`src/rtl/ssd_scan_ctrl.sv`:
```
// rtl/ssd_scan_ctrl.sv - time-multiplexed seven-segment scan controller
// Prescaled one-cold digit scan with frame-coherent shadowing of codes, blanks and points.
module ssd_scan_ctrl #(
   parameter int DIGITS = 4,
   parameter int DIV    = 100000
) (
   input  logic                  clk,
   input  logic                  rst,
   input  logic                  en,
   input  logic [4*DIGITS-1:0]   digits_in,
   input  logic [DIGITS-1:0]     blank_in,
   input  logic [DIGITS-1:0]     dp_in,
   output logic [3:0]            o,
   output logic                  dp,
   output logic [DIGITS-1:0]     ssd_ctrl,
   output logic                  frame_tick
);

   localparam int PW = (DIV > 1) ? $clog2(DIV) : 1;
   localparam int IW = $clog2(DIGITS);
   localparam logic [PW-1:0] P_LAST = PW'(DIV - 1);
   localparam logic [IW-1:0] I_LAST = IW'(DIGITS - 1);

   typedef enum logic {IDLE, SCAN} state_t;

   state_t                state_q, state_d;
   logic [PW-1:0]         pcnt_q, pcnt_d;
   logic [IW-1:0]         idx_q, idx_d;
   logic [4*DIGITS-1:0]   sh_dig_q, sh_dig_d;
   logic [DIGITS-1:0]     sh_blank_q, sh_blank_d;
   logic [DIGITS-1:0]     sh_dp_q, sh_dp_d;
   logic [3:0]            o_q, o_d;
   logic                  dp_q, dp_d;
   logic [DIGITS-1:0]     ssd_q, ssd_d;
   logic                  tick_q;

   logic                  load;
   logic                  lit;
   logic [3:0]            cur_dig;
   logic                  cur_blank;
   logic                  cur_dp;
   logic [DIGITS-1:0]     cold;

   // Select the shadowed data of the digit currently addressed by idx_q.
   always_comb begin
      cur_dig   = '0;
      cur_blank = 1'b0;
      cur_dp    = 1'b0;
      cold      = '1;
      for (int i = 0; i < DIGITS; i++) begin
         if (idx_q == IW'(i)) begin
            cur_dig   = sh_dig_q[4*i +: 4];
            cur_blank = sh_blank_q[i];
            cur_dp    = sh_dp_q[i];
            cold[i]   = 1'b0;
         end
      end
   end

   always_comb begin
      state_d    = state_q;
      pcnt_d     = pcnt_q;
      idx_d      = idx_q;
      load       = 1'b0;
      case (state_q)
         IDLE: begin
            if (en) begin
               state_d = SCAN;
               pcnt_d  = '0;
               idx_d   = '0;
               load    = 1'b1;
            end
         end
         default: begin
            if (en) begin
               if (pcnt_q == P_LAST) begin
                  pcnt_d = '0;
                  if (idx_q == I_LAST) begin
                     idx_d = '0;
                     load  = 1'b1;
                  end else begin
                     idx_d = idx_q + IW'(1);
                  end
               end else begin
                  pcnt_d = pcnt_q + PW'(1);
               end
            end
         end
      endcase

      sh_dig_d   = load ? digits_in : sh_dig_q;
      sh_blank_d = load ? blank_in  : sh_blank_q;
      sh_dp_d    = load ? dp_in     : sh_dp_q;

      // Output decode uses pre-edge state, giving one cycle of latency.
      lit   = (state_q == SCAN) && en && !cur_blank;
      o_d   = cur_dig;
      dp_d  = lit && cur_dp;
      ssd_d = lit ? cold : '1;
   end

   always_ff @(posedge clk or posedge rst) begin
      if (rst) begin
         state_q    <= IDLE;
         pcnt_q     <= '0;
         idx_q      <= '0;
         sh_dig_q   <= '0;
         sh_blank_q <= '0;
         sh_dp_q    <= '0;
         o_q        <= '0;
         dp_q       <= 1'b0;
         ssd_q      <= '1;
         tick_q     <= 1'b0;
      end else begin
         state_q    <= state_d;
         pcnt_q     <= pcnt_d;
         idx_q      <= idx_d;
         sh_dig_q   <= sh_dig_d;
         sh_blank_q <= sh_blank_d;
         sh_dp_q    <= sh_dp_d;
         o_q        <= o_d;
         dp_q       <= dp_d;
         ssd_q      <= ssd_d;
         tick_q     <= load;
      end
   end

   assign o          = o_q;
   assign dp         = dp_q;
   assign ssd_ctrl   = ssd_q;
   assign frame_tick = tick_q;

endmodule

```
`config.mk`:
```
export PLATFORM = ihp-sg13g2
export DESIGN_NAME = ssd_scan_ctrl
export DESIGN_NICKNAME = d
export VERILOG_FILES = /design/src/rtl/ssd_scan_ctrl.sv
export SDC_FILE = /design/constraint.sdc
export NUM_CORES = 1
export LEC_CHECK = 0
export ABC_AREA = 1
export CELL_PAD_IN_SITES_DETAIL_PLACEMENT = 2
export CELL_PAD_IN_SITES_GLOBAL_PLACEMENT = 2
export CORE_UTILIZATION = 43
export CTS_CLUSTER_SIZE = 6
export DETAILED_ROUTE_END_ITERATION = 8
export DONT_BUFFER_PORTS = 1
export GPL_TIMING_DRIVEN = 0
export PLACE_DENSITY = 0.86
export SYNTH_ARGS = -nofsm -noshare
export SYNTH_HDL_FRONTEND = slang
export SYNTH_SLANG_ARGS = --single-unit
```
`constraint.sdc`:
```
create_clock -name clk -period 2.9 [get_ports clk]
set_input_delay 0.58 -clock clk [delete_from_list [all_inputs] [get_ports clk]]
set_output_delay 0.58 -clock clk [all_outputs]
set_load 0.01 [all_outputs]
```
==> impl_metrics.tcl, run 1 <==
set metrics [dict create \
    clock_skew_ps 8.38 \
    cts.sinks 54 \
    outcome "completed" \
    rr_endpoint "sh_blank_q[1]" \
    synth_seq_area_share_pct 60.1 \
    post-route-period-util_pct 60.5 \
    crit_buf_inv 5 \
    final-hold-violation-count 0 \
    route.vias.total 1867 \
    post-dp-hpwl_mm 6.84 \
    drv_fanout 0 \
    initial_drc_count 55 \
    grt_pass1_vias 2092 \
    fillers 655 \
    cts_setup_buffers 0 \
    clk_root_buffer_cell "sg13g2_buf_4" \
    grt_use_total_pct 7.01 \
    areaGrowthSynthToFinish_pct 5.69 \
    critical-path-slowest-cell "sg13g2_dfrbpq_1" \
    cp-endpoint "sh_blank_q[1]" \
    overflow 0 \
    cts_resized 0 \
    row_count 26 \
    tapcell.inserted 0 \
    synthesis.yosys.warnings 1 \
    detail_route.first_pass.iterations 4 \
    timing.final.crit_period_ps 1750 \
    critical_path_cell_count 11 \
    detail_route.vias_per_cell 6.27 \
    routedWlPerCell_um 30.1 \
    startpoint_class_of_the_critical_path "flop" \
    synth_fp_nets 299 \
    cp_top_family "buffers and inverters" \
    timing.reg2reg.setup_slack_ps 1150 \
    route.antenna.remaining_nets 0 \
    insertion_delay_ps 240 \
    layout-drive-gt1-share_pct 8.05 \
    relSlewSlack_pct 83.9 \
    static-leakage-power_nw 336 \
    diodes_inserted 0 \
    drc_errors 0 \
    fin_nets 325 \
    fp.coreArea_mm2 0.00991 \
    antenna_found_initial 0 \
    clock_tree_from_tritoncts "done" \
    power_density_mw_per_mm2 324 \
    area_of_the_die_mm2 0.0185 \
    reg2reg_from "pcnt_q[12]" \
    clock_tree.buffer_depth 2 \
    die_y_um 136 \
    grt_start_max_net_pins 9 \
    ys_ff_latch 54 \
    final.setup.worst_slack_ps 1150 \
    dieWidth_um 136 \
    crit_path_end_kind "flop" \
    clock.fmax_ghz 0.570 \
    critical_path_cell_list "inv_1, nand4_1, nor3_1, nand4_1, a21oi_2, nand2_2, buf_4, buf_1, buf_4, buf_1, o21ai_1" \
    timing.critical_path.from "pcnt_q[12]" \
    pre_cts_ws_ps 1140 \
    worst_setup_hold_path_clk_slew_ps 50 \
    vdd.ir_drop.worst_v 0.00236 \
    cts_max_level 3 \
    design.portCount 37 \
    p_total_mw 1.51 \
    postLayoutCoreUtil_pct 46.9 \
    place.gp.congestion 0.489 \
    cts_buffers 9 \
    least_margin_pin_slew_ps 405 \
    io_buffers 0 \
    grt_first_pass_wirelength_mm 14.0 \
    hp-class "reg -> reg" \
    crit_type "reg -> reg" \
    wirelength_mm 8.98 \
    setup_viol_count_final 0 \
    worst_hold_slack_ps 296 \
    synth.cell_area_mm2 0.00440 \
    starting_density_pct 44.4 \
    report.final.slew_viol_count 0 \
    cp.arrival_ps 1860 \
    max_stage_delay_ps 230 \
    hold_buffers 0 \
    synth_cell_types 25 \
    netlist_instances 272 \
    syn-mean-instance-area_um2 16.2 \
    synth_ff_type "sg13g2_dfrbpq_1" \
    critical_path_required_ps 3000 \
    drv_cap 0 \
    ff2ff_path_depth 11 \
    crit_fanout 8 \
    totalNegativeSetupSlack_ps 0 \
    rsz0062_at_grt "false" \
]
[cell usage after synthesis (2+ instances only)]
cell type,number,area [um2]
sg13g2_buf_4,2,29.0
sg13g2_nor2b_1,4,36.3
sg13g2_inv_2,2,14.5
sg13g2_inv_1,46,250
sg13g2_buf_1,3,21.8
sg13g2_nand2_2,6,65.3
sg13g2_nand2_1,44,319
sg13g2_and2_1,3,27.2
sg13g2_nor3_1,14,127
sg13g2_dfrbpq_1,54,2650
sg13g2_nand3_1,10,90.7
sg13g2_o21ai_1,29,263
sg13g2_nand4_1,3,32.7
sg13g2_a22oi_1,10,108
sg13g2_nand2b_1,2,18.1
sg13g2_a21oi_1,9,81.6
sg13g2_nor2_1,23,167
[routing by layer]
layer   vias up  track usage (%)  wire [um]
Metal1      970                -          -
Metal2      876             17.7       4850
Metal3       19             10.9       3990
Metal4        2           0.0509        118
Metal5        -           0.0994         31
[per-stage QoR]
stage	cells	instance area, um2
after detailed placement	287	4510
final	298	4650
after CTS	298	4650
after floorplan	272	4400
after global placement	272	4400
after global routing	298	4650
[worst register-to-register path: cells and delay by family, from the launching register on]
kind / cells / stage delay, ps
flip-flops: 1 / 230
AO/OA/AOI/OAI: 2 / 340
AND/OR/NAND/NOR: 4 / 450
buffers and inverters: 5 / 610
[report_power, final]
part / switching [mW] / internal, mW / total (mW)
clock network: 0.159 / 0.117 / 0.276
logic: 0.0615 / 0.0420 / 0.103
registers: 0.0393 / 1.09 / 1.13
total: 0.259 / 1.25 / 1.51
[sequential cells by signal, summed over array words and instances, names as in the netlist]
register    cells
ssd_ctrl        4
sh_dp_q         4
idx_q           2
state_q         1
frame_tick      1
pcnt_q         17
o               4
sh_dig_q       16
sh_blank_q      4
dp              1
[area by class of cell]
class,count,area (um2),share of cell area (%)
plain buffers,6,59.9,1.29
flip-flops and latches,54,2650,56.9
clock inverters,2,10.9,0.234
clock buffers,9,131,2.81
repair buffers,15,109,2.34
multi-input cells,164,1430,30.7
inverters,48,265,5.70
[kinds of logic after synthesis]
family,count (synthesis),synth area share (%)
AND/OR/NAND/NOR,114,21.5
flip-flops,54,60.1
buffers and inverters,54,7.38
AO/OA/AOI/OAI,50,11.0
[how the worst min path moves through the flow]
stage | from | to | slack [ps] | depth (start not counted)
finish | sh_blank_q[2] | sh_blank_q[2] | 300 | 2
global route | sh_dig_q[7] | sh_dig_q[7] | 310 | 2
CTS | sh_blank_q[2] | sh_blank_q[2] | 300 | 2
detailed placement | sh_blank_q[2] | sh_blank_q[2] | 280 | 2
global placement | sh_dig_q[13] | sh_dig_q[13] | 280 | 2
floorplan | sh_dig_q[14] | sh_dig_q[14] | 270 | 2
[placed cells by master, fill, tap and decap left out, types with 2 or more instances in the layout]
cell             Yosys  routed
sg13g2_o21ai_1      29      29
sg13g2_nor2_1       23      23
sg13g2_nand2b_1      2       2
sg13g2_nand2_1      44      44
sg13g2_inv_1        46      48
sg13g2_and2_1        3       3
sg13g2_nor3_1       14      14
sg13g2_buf_1         3      18
sg13g2_nor2b_1       4       4
sg13g2_nand3_1      10      10
sg13g2_buf_4         2      11
sg13g2_nand2_2       6       6
sg13g2_inv_2         2       2
sg13g2_a22oi_1      10      10
sg13g2_a21oi_1       9       9
sg13g2_nand4_1       3       3
sg13g2_dfrbpq_1     54      54
(Power assumes the default switching activity.)
==> inputs of run 2 (changes only) <==
--- a/config.mk
+++ b/config.mk
@@ -5,15 +5,15 @@
 export SDC_FILE = /design/constraint.sdc
 export NUM_CORES = 1
 export LEC_CHECK = 0
-export ABC_AREA = 1
+export ABC_AREA = 0
 export CELL_PAD_IN_SITES_DETAIL_PLACEMENT = 2
 export CELL_PAD_IN_SITES_GLOBAL_PLACEMENT = 2
-export CORE_UTILIZATION = 43
+export CORE_UTILIZATION = 39
 export CTS_CLUSTER_SIZE = 6
 export DETAILED_ROUTE_END_ITERATION = 8
 export DONT_BUFFER_PORTS = 1
 export GPL_TIMING_DRIVEN = 0
-export PLACE_DENSITY = 0.86
+export PLACE_DENSITY = 0.78
 export SYNTH_ARGS = -nofsm -noshare
 export SYNTH_HDL_FRONTEND = slang
 export SYNTH_SLANG_ARGS = --single-unit
==> constraint.sdc (replaced) <==
create_clock -name clk -period 1.5 [get_ports clk]
set_input_delay 0.3 -clock clk [delete_from_list [all_inputs] [get_ports clk]]
set_output_delay 0.3 -clock clk [all_outputs]
set_load 0.01 [all_outputs]
==> run 2 against run 1 <==
Final cell count is 14% lower. Clock power rose by 94%. Die area grew 11%. Cell area increased by 6.3%. Area after synthesis increased by 4.0%. Combinational power rose by 72%. Critical path depth shrank 3. Utilization is 3.7 points lower. Setup slack worse by 1000 ps. Sequential share of layout area shrank 3.2 points. Critical path type unchanged.
==> impl_metrics.tcl, run 2 <==
set metrics [dict create \
    outcome "completed" \
    grt_pass1_vias 1922 \
    post-dp-hpwl_mm 6.67 \
    clock.fmax_ghz 0.713 \
    final-hold-violation-count 0 \
    initial_drc_count 113 \
    overflow 0 \
    row_count 28 \
    layout-drive-gt1-share_pct 10.2 \
    route.vias.total 1719 \
    reg2reg_from "pcnt_q[3]" \
    areaGrowthSynthToFinish_pct 8.05 \
    timing.final.crit_period_ps 1400 \
    worstHoldPathCells 1 \
    vdd.ir_drop.worst_v 0.00297 \
    insertion_delay_ps 240 \
    diodes_inserted 0 \
    power_frac_clock_pct 19.2 \
    design.portCount 37 \
    critical_path_cell_list "and4_1, nand2_2, nor4_2, o21ai_1, buf_8, buf_16, buf_4, mux2_1" \
    synth.cell_area_mm2 0.00458 \
    syn-mean-instance-area_um2 20.8 \
    ff2ff_path_depth 8 \
    comb_power_share_pct 6.3 \
    dieWidth_um 143 \
    detail_route.first_pass.iterations 4 \
    grt_use_total_pct 6.20 \
    routedWlPerCell_um 33.9 \
    sw_frac_of_total_pct 16.7 \
    totalNegativeSetupSlack_ps 0 \
    most-common-layout-cells "sg13g2_dfrbpq_1, sg13g2_buf_1, sg13g2_mux2_1" \
    postLayoutCoreUtil_pct 43.3 \
    drc_errors 0 \
    synth_simple_gate_area_share_pct 14.8 \
    drv_fanout 0 \
    synth_seq_area_share_pct 57.8 \
    synth_top_cells_by_area "sg13g2_dfrbpq_1, sg13g2_mux2_1, sg13g2_mux4_1" \
    cts_buffers 9 \
    detail_route.vias_per_cell 6.71 \
    yosys.area.top_type_share_pct 57.8 \
    cts.sinks 54 \
    crit_type "reg -> reg" \
    synth_cell_types 30 \
    post-route-period-util_pct 93.5 \
    yosysMostFrequentCell "sg13g2_dfrbpq_1" \
    power_density_mw_per_mm2 565 \
    synth.largest_area_cell "sg13g2_dfrbpq_1" \
    clock_tree_from_tritoncts "done" \
    rsz0062_at_grt "false" \
    cp_top_family "simple AND/OR/NAND/NOR gates" \
    sequentialPowerShare_pct 74.5 \
    grt_start_max_net_pins 11 \
    largest_register "pcnt_q" \
    net_sw_power_mw 0.467 \
    worst_setup_hold_path_clk_slew_ps 50 \
    crit_path_end_kind "flop" \
    synth_fp_nets 247 \
    layout_top_registers "pcnt_q x17, sh_dig_q x16" \
    clock_tree.buffer_depth 2 \
    static-leakage-power_nw 427 \
    antenna_found_initial 0 \
    hold_path.startpoint "blank_in[2]" \
    critical-path-slowest-cell "sg13g2_dfrbpq_1" \
    synth_compound_gate_area_share_pct 7.53 \
    crit_fanout 8 \
    synthesis.yosys.warnings 1 \
    area_of_the_die_mm2 0.0205 \
    fp.coreArea_mm2 0.0114 \
    wirelength_mm 8.69 \
    max_reg_flops 17 \
    ys_ff_latch 54 \
    setup_viol_count_final 0 \
    synth.top_cells.by_count "sg13g2_dfrbpq_1, sg13g2_mux2_1, sg13g2_nand2_1, sg13g2_inv_1, sg13g2_o21ai_1" \
    synth_ff_type "sg13g2_dfrbpq_1" \
    most_common_cell_after_layout_fill_and_taps_aside "sg13g2_dfrbpq_1" \
    intPower_mw 2.33 \
    synth-xor-area-share_pct 0.952 \
    tapcell.inserted 0 \
    rr_endpoint "sh_blank_q[1]" \
    grt_first_pass_wirelength_mm 13.9 \
    cts_max_level 3 \
    least_margin_pin_slew_ps 390 \
    relSlewSlack_pct 84.4 \
    timing.critical_path.from "pcnt_q[3]" \
    critical_path_required_ps 1620 \
    starting_density_pct 40.0 \
    hold_endpoint "sh_blank_q[2]" \
    p_total_mw 2.79 \
    place.gp.congestion 0.490 \
    clk_root_buffer_cell "sg13g2_buf_4" \
    drv_cap 0 \
    fin_nets 283 \
    max_stage_delay_ps 220 \
    die_y_um 143 \
    report.final.slew_viol_count 0 \
    crit_buf_inv 3 \
    io_buffers 0 \
    hp-class "in -> reg" \
    startpoint_class_of_the_critical_path "flop" \
    clock_skew_ps 6.08 \
    cp.arrival_ps 1520 \
    timing.reg2reg.setup_slack_ps 100 \
    route.antenna.remaining_nets 0 \
    synth_mux_area_share_pct 13.2 \
    largest_family_of_logic_cells_by_synthesized_area "simple AND/OR/NAND/NOR gates" \
    netlist_instances 220 \
]
run 2: changes by cell type after synthesis, moves of 4 or more:
cell,delta
sg13g2_nand2_2,-5
sg13g2_nor4_1,+4
sg13g2_nor2_1,-13
sg13g2_inv_1,-30
sg13g2_mux4_1,+4
sg13g2_nor3_1,-7
sg13g2_mux2_1,+25
sg13g2_a21o_1,+4
sg13g2_o21ai_1,-16
sg13g2_nand4_1,+5
sg13g2_a22oi_1,-4
sg13g2_nand2_1,-27
run 2: final cells by class:
class | count | area [um2]
clock inverters | 2 | 10.9
clock buffers | 9 | 131
flip-flops and latches | 54 | 2650
inverters | 16 | 87.1
repair buffers | 25 | 207
multi-input cells | 139 | 1670
fillers | 709 | 6490
plain buffers | 11 | 181
run 2: what timing repair did:
action,4_1_cts,5_1_grt
hold buffers,0,0
setup buffers,2,4
gates resized for setup,4,9
pin swaps,4,4
endpoints found under the setup margin,8,16
cloned,0,0
run 2: logic make-up (layout without fill, tap and decap cells):
family,after synthesis,after routing
and+or+nand+nor,73,73
muxes,29,29
AOI/OAI and AO/OA,34,34
xor gates and xnor gates,3,3
DFF,54,54
buffers and inverters,27,63
run 2: power by group through the flow:
stage                     Sequential, mW  Clock [mW]  Combinational, mW
after global routing                2.09       0.601              0.205
after floorplan                     2.09           0              0.122
after global placement              2.10           0              0.147
after CTS                           2.08       0.544              0.166
after detailed placement            2.10           0              0.166
final                               2.08       0.535              0.177
run 2: layer usage:
metal,track usage [%],up-vias,routed length (um)
Metal1,-,909,-
Metal2,15.9,806,5010
Metal3,9.59,4,3670
Metal4,0,0,7
Metal5,0,-,0
run 2: worst max-delay path by stage:
stage	cells after the start	end	slack, ps
floorplan	1	dp	50
global placement	1	frame_tick	-340
detailed placement	9	sh_blank_q[1]	-130
CTS	8	sh_blank_q[1]	8
global route	9	sh_dig_q[15]	10
finish	8	sh_blank_q[1]	100
run 2: metrics by stage:
step	hold WS [ps]	std cells	cell area, um2	setup WS (ps)
after floorplan	239	220	4580	46.4
after global placement	253	220	4580	-340
after global routing	161	256	4940	9.79
after detailed placement	269	238	4710	-133
final	186	256	4940	97.7
after CTS	179	251	4870	7.61
==> inputs of run 3 (changes only) <==
--- a/config.mk
+++ b/config.mk
@@ -6,7 +6,7 @@
 export NUM_CORES = 1
 export LEC_CHECK = 0
 export ABC_AREA = 0
-export CELL_PAD_IN_SITES_DETAIL_PLACEMENT = 2
+export CELL_PAD_IN_SITES_DETAIL_PLACEMENT = 0
 export CELL_PAD_IN_SITES_GLOBAL_PLACEMENT = 2
 export CORE_UTILIZATION = 39
 export CTS_CLUSTER_SIZE = 6
==> run 3 against run 2 <==
Largest power group unchanged. Via count fell by 1.6%. Register-to-register slack is essentially flat. Clock power barely moved. Clock-buffer cell count unchanged. Critical path depth is 2 higher. Critical endpoint is now sh_dig_q[15]. Setup slack lost 1.5 ps. Combinational power decreased by 7%.
==> impl_metrics.tcl, run 3 (synthesized netlist as in run 2, its figures left out) <==
set metrics [dict create \
    dieWidth_um 143 \
    design.portCount 37 \
    vdd.ir_drop.worst_v 0.00768 \
    drv_fanout 0 \
    report.final.slew_viol_count 0 \
    cts_max_level 3 \
    stdcell_area_mm2 0.00491 \
    critical-path-top-cell-by-count "sg13g2_buf_4" \
    wl_metal2_mm 4.12 \
    cp_top_family "buffers and inverters" \
    totalNegativeSetupSlack_ps 0 \
    clock_skew_ps 10.4 \
    detail_route.first_pass.iterations 4 \
    static-leakage-power_nw 431 \
    least_margin_pin_slew_ps 349 \
    power_density_mw_per_mm2 564 \
    drc_errors 0 \
    post-route-period-util_pct 93.6 \
    routedWlPerCell_um 30.5 \
    clock.fmax_ghz 0.712 \
    die_y_um 143 \
    overflow 0 \
    critical_path_required_ps 1610 \
    grt_first_pass_wirelength_mm 12.2 \
    areaGrowthSynthToFinish_pct 7.30 \
    critical-path-slowest-cell "sg13g2_dfrbpq_1" \
    fin_nets 280 \
    cp.arrival_ps 1520 \
    fp.coreArea_mm2 0.0114 \
    largest_register "pcnt_q" \
    layout-drive-gt1-share_pct 9.09 \
    antenna_found_initial 0 \
    starting_density_pct 40.0 \
    place.gp.congestion 0.490 \
    crit_fanout 8 \
    initial_drc_count 105 \
    grt_start_max_net_pins 11 \
    grt_pass1_vias 1812 \
    cts.sinks 54 \
    worst_setup_hold_path_clk_slew_ps 50 \
    io_buffers 0 \
    diodes_inserted 0 \
    most_common_cell_after_layout_fill_and_taps_aside "sg13g2_dfrbpq_1" \
    timing.reg2reg.setup_slack_ps 100 \
    layout_top_registers "pcnt_q x17, sh_dig_q x16" \
    metal3_length_mm 3.49 \
    crit_type "reg -> reg" \
    timing.final.crit_period_ps 1400 \
    route.antenna.remaining_nets 0 \
    area_of_the_die_mm2 0.0205 \
    setup_viol_count_final 0 \
    crit_buf_inv 5 \
    outcome "completed" \
    wirelength_mm 7.71 \
    grt_use_total_pct 5.49 \
    metal4_wirelength_um 70 \
    most-common-layout-cells "sg13g2_dfrbpq_1, sg13g2_mux2_1, sg13g2_buf_1" \
    clock_tree_from_tritoncts "done" \
    max_stage_delay_ps 180 \
    post-dp-hpwl_mm 5.80 \
    hold_buffers 0 \
    insertion_delay_ps 240 \
    cts_buffers 9 \
    final-hold-violation-count 0 \
    route.vias.total 1692 \
    hp-class "in -> reg" \
    postLayoutCoreUtil_pct 43.0 \
    clock_tree.buffer_depth 2 \
    tapcell.inserted 0 \
    clk_root_buffer_cell "sg13g2_buf_4" \
    max_reg_flops 17 \
    critical_path_cell_list "buf_4, buf_2, nor2_1, nand3_1, nor4_2, o21ai_1, buf_8, buf_16, buf_4, mux2_1" \
    postPlaceCellArea_mm2 0.00471 \
    drv_cap 0 \
    detail_route.vias_per_cell 6.69 \
    relSlewSlack_pct 86.1 \
    crit_path_end_kind "flop" \
    numPlacedInstances 238 \
    final_cells 253 \
    startpoint_class_of_the_critical_path "flop" \
    row_count 28 \
]
run 3: cell count changes in the layout (fill, tap and decap cells not counted), sizes merged:
cell and change:
buf -3
run 3: path summary, 6_finish.rpt:
| kind | from | to | cells past startpoint |
|---|---|---|---|
| max | pcnt_q[6] | sh_dig_q[15] | 10 |
| min | blank_in[2] | sh_blank_q[2] | 1 |
| max reg2reg | pcnt_q[6] | sh_dig_q[15] | 10 |
| min reg2reg | sh_blank_q[1] | ssd_ctrl[1] | 1 |
| max in group asynchronous | rst | sh_blank_q[0] | 4 |
| min in group asynchronous | rst | state_q | 2 |
run 3: routing by layer:
metal | GRT usage, % | vias up | share of wire (%)
Metal2 | 13.4 | 779 | 53
Metal5 | 0 | - | 0.43
Metal1 | - | 893 | -
Metal4 | 0 | 3 | 0.91
Metal3 | 9.06 | 17 | 45
run 3: metrics by stage:
stage / hold WS (ps) / power (mW) / worst slack [ps]
after floorplan: 239 / 2.21 / 46.4
after global placement: 253 / 2.25 / -340
after detailed placement: 257 / 2.26 / -77.5
after CTS: 179 / 2.78 / 5.44
after global routing: 160 / 2.87 / -22.3
final: 192 / 2.77 / 96.2
run 3: area by class of cell:
| type | instances | area, um2 |
|---|---|---|
| fillers | 672 | 6520 |
| flip-flops and latches | 54 | 2650 |
| multi-input cells | 139 | 1670 |
| plain buffers | 11 | 181 |
| repair buffers | 22 | 180 |
| clock buffers | 9 | 131 |
| inverters | 16 | 87.1 |
| clock inverters | 2 | 10.9 |
run 3: timing repair:
| action | CTS | global route |
|---|---|---|
| setup buffers | 1 | 2 |
| gates resized for setup | 2 | 7 |
| endpoints found under the setup margin | 7 | 16 |
| pin swaps | 1 | 5 |
run 3: report_power, final:
group	internal, mW	switching, mW	total [mW]
sequential	2.02	0.0520	2.07
clock	0.226	0.306	0.532
combinational	0.0679	0.0958	0.164
total	2.32	0.454	2.77
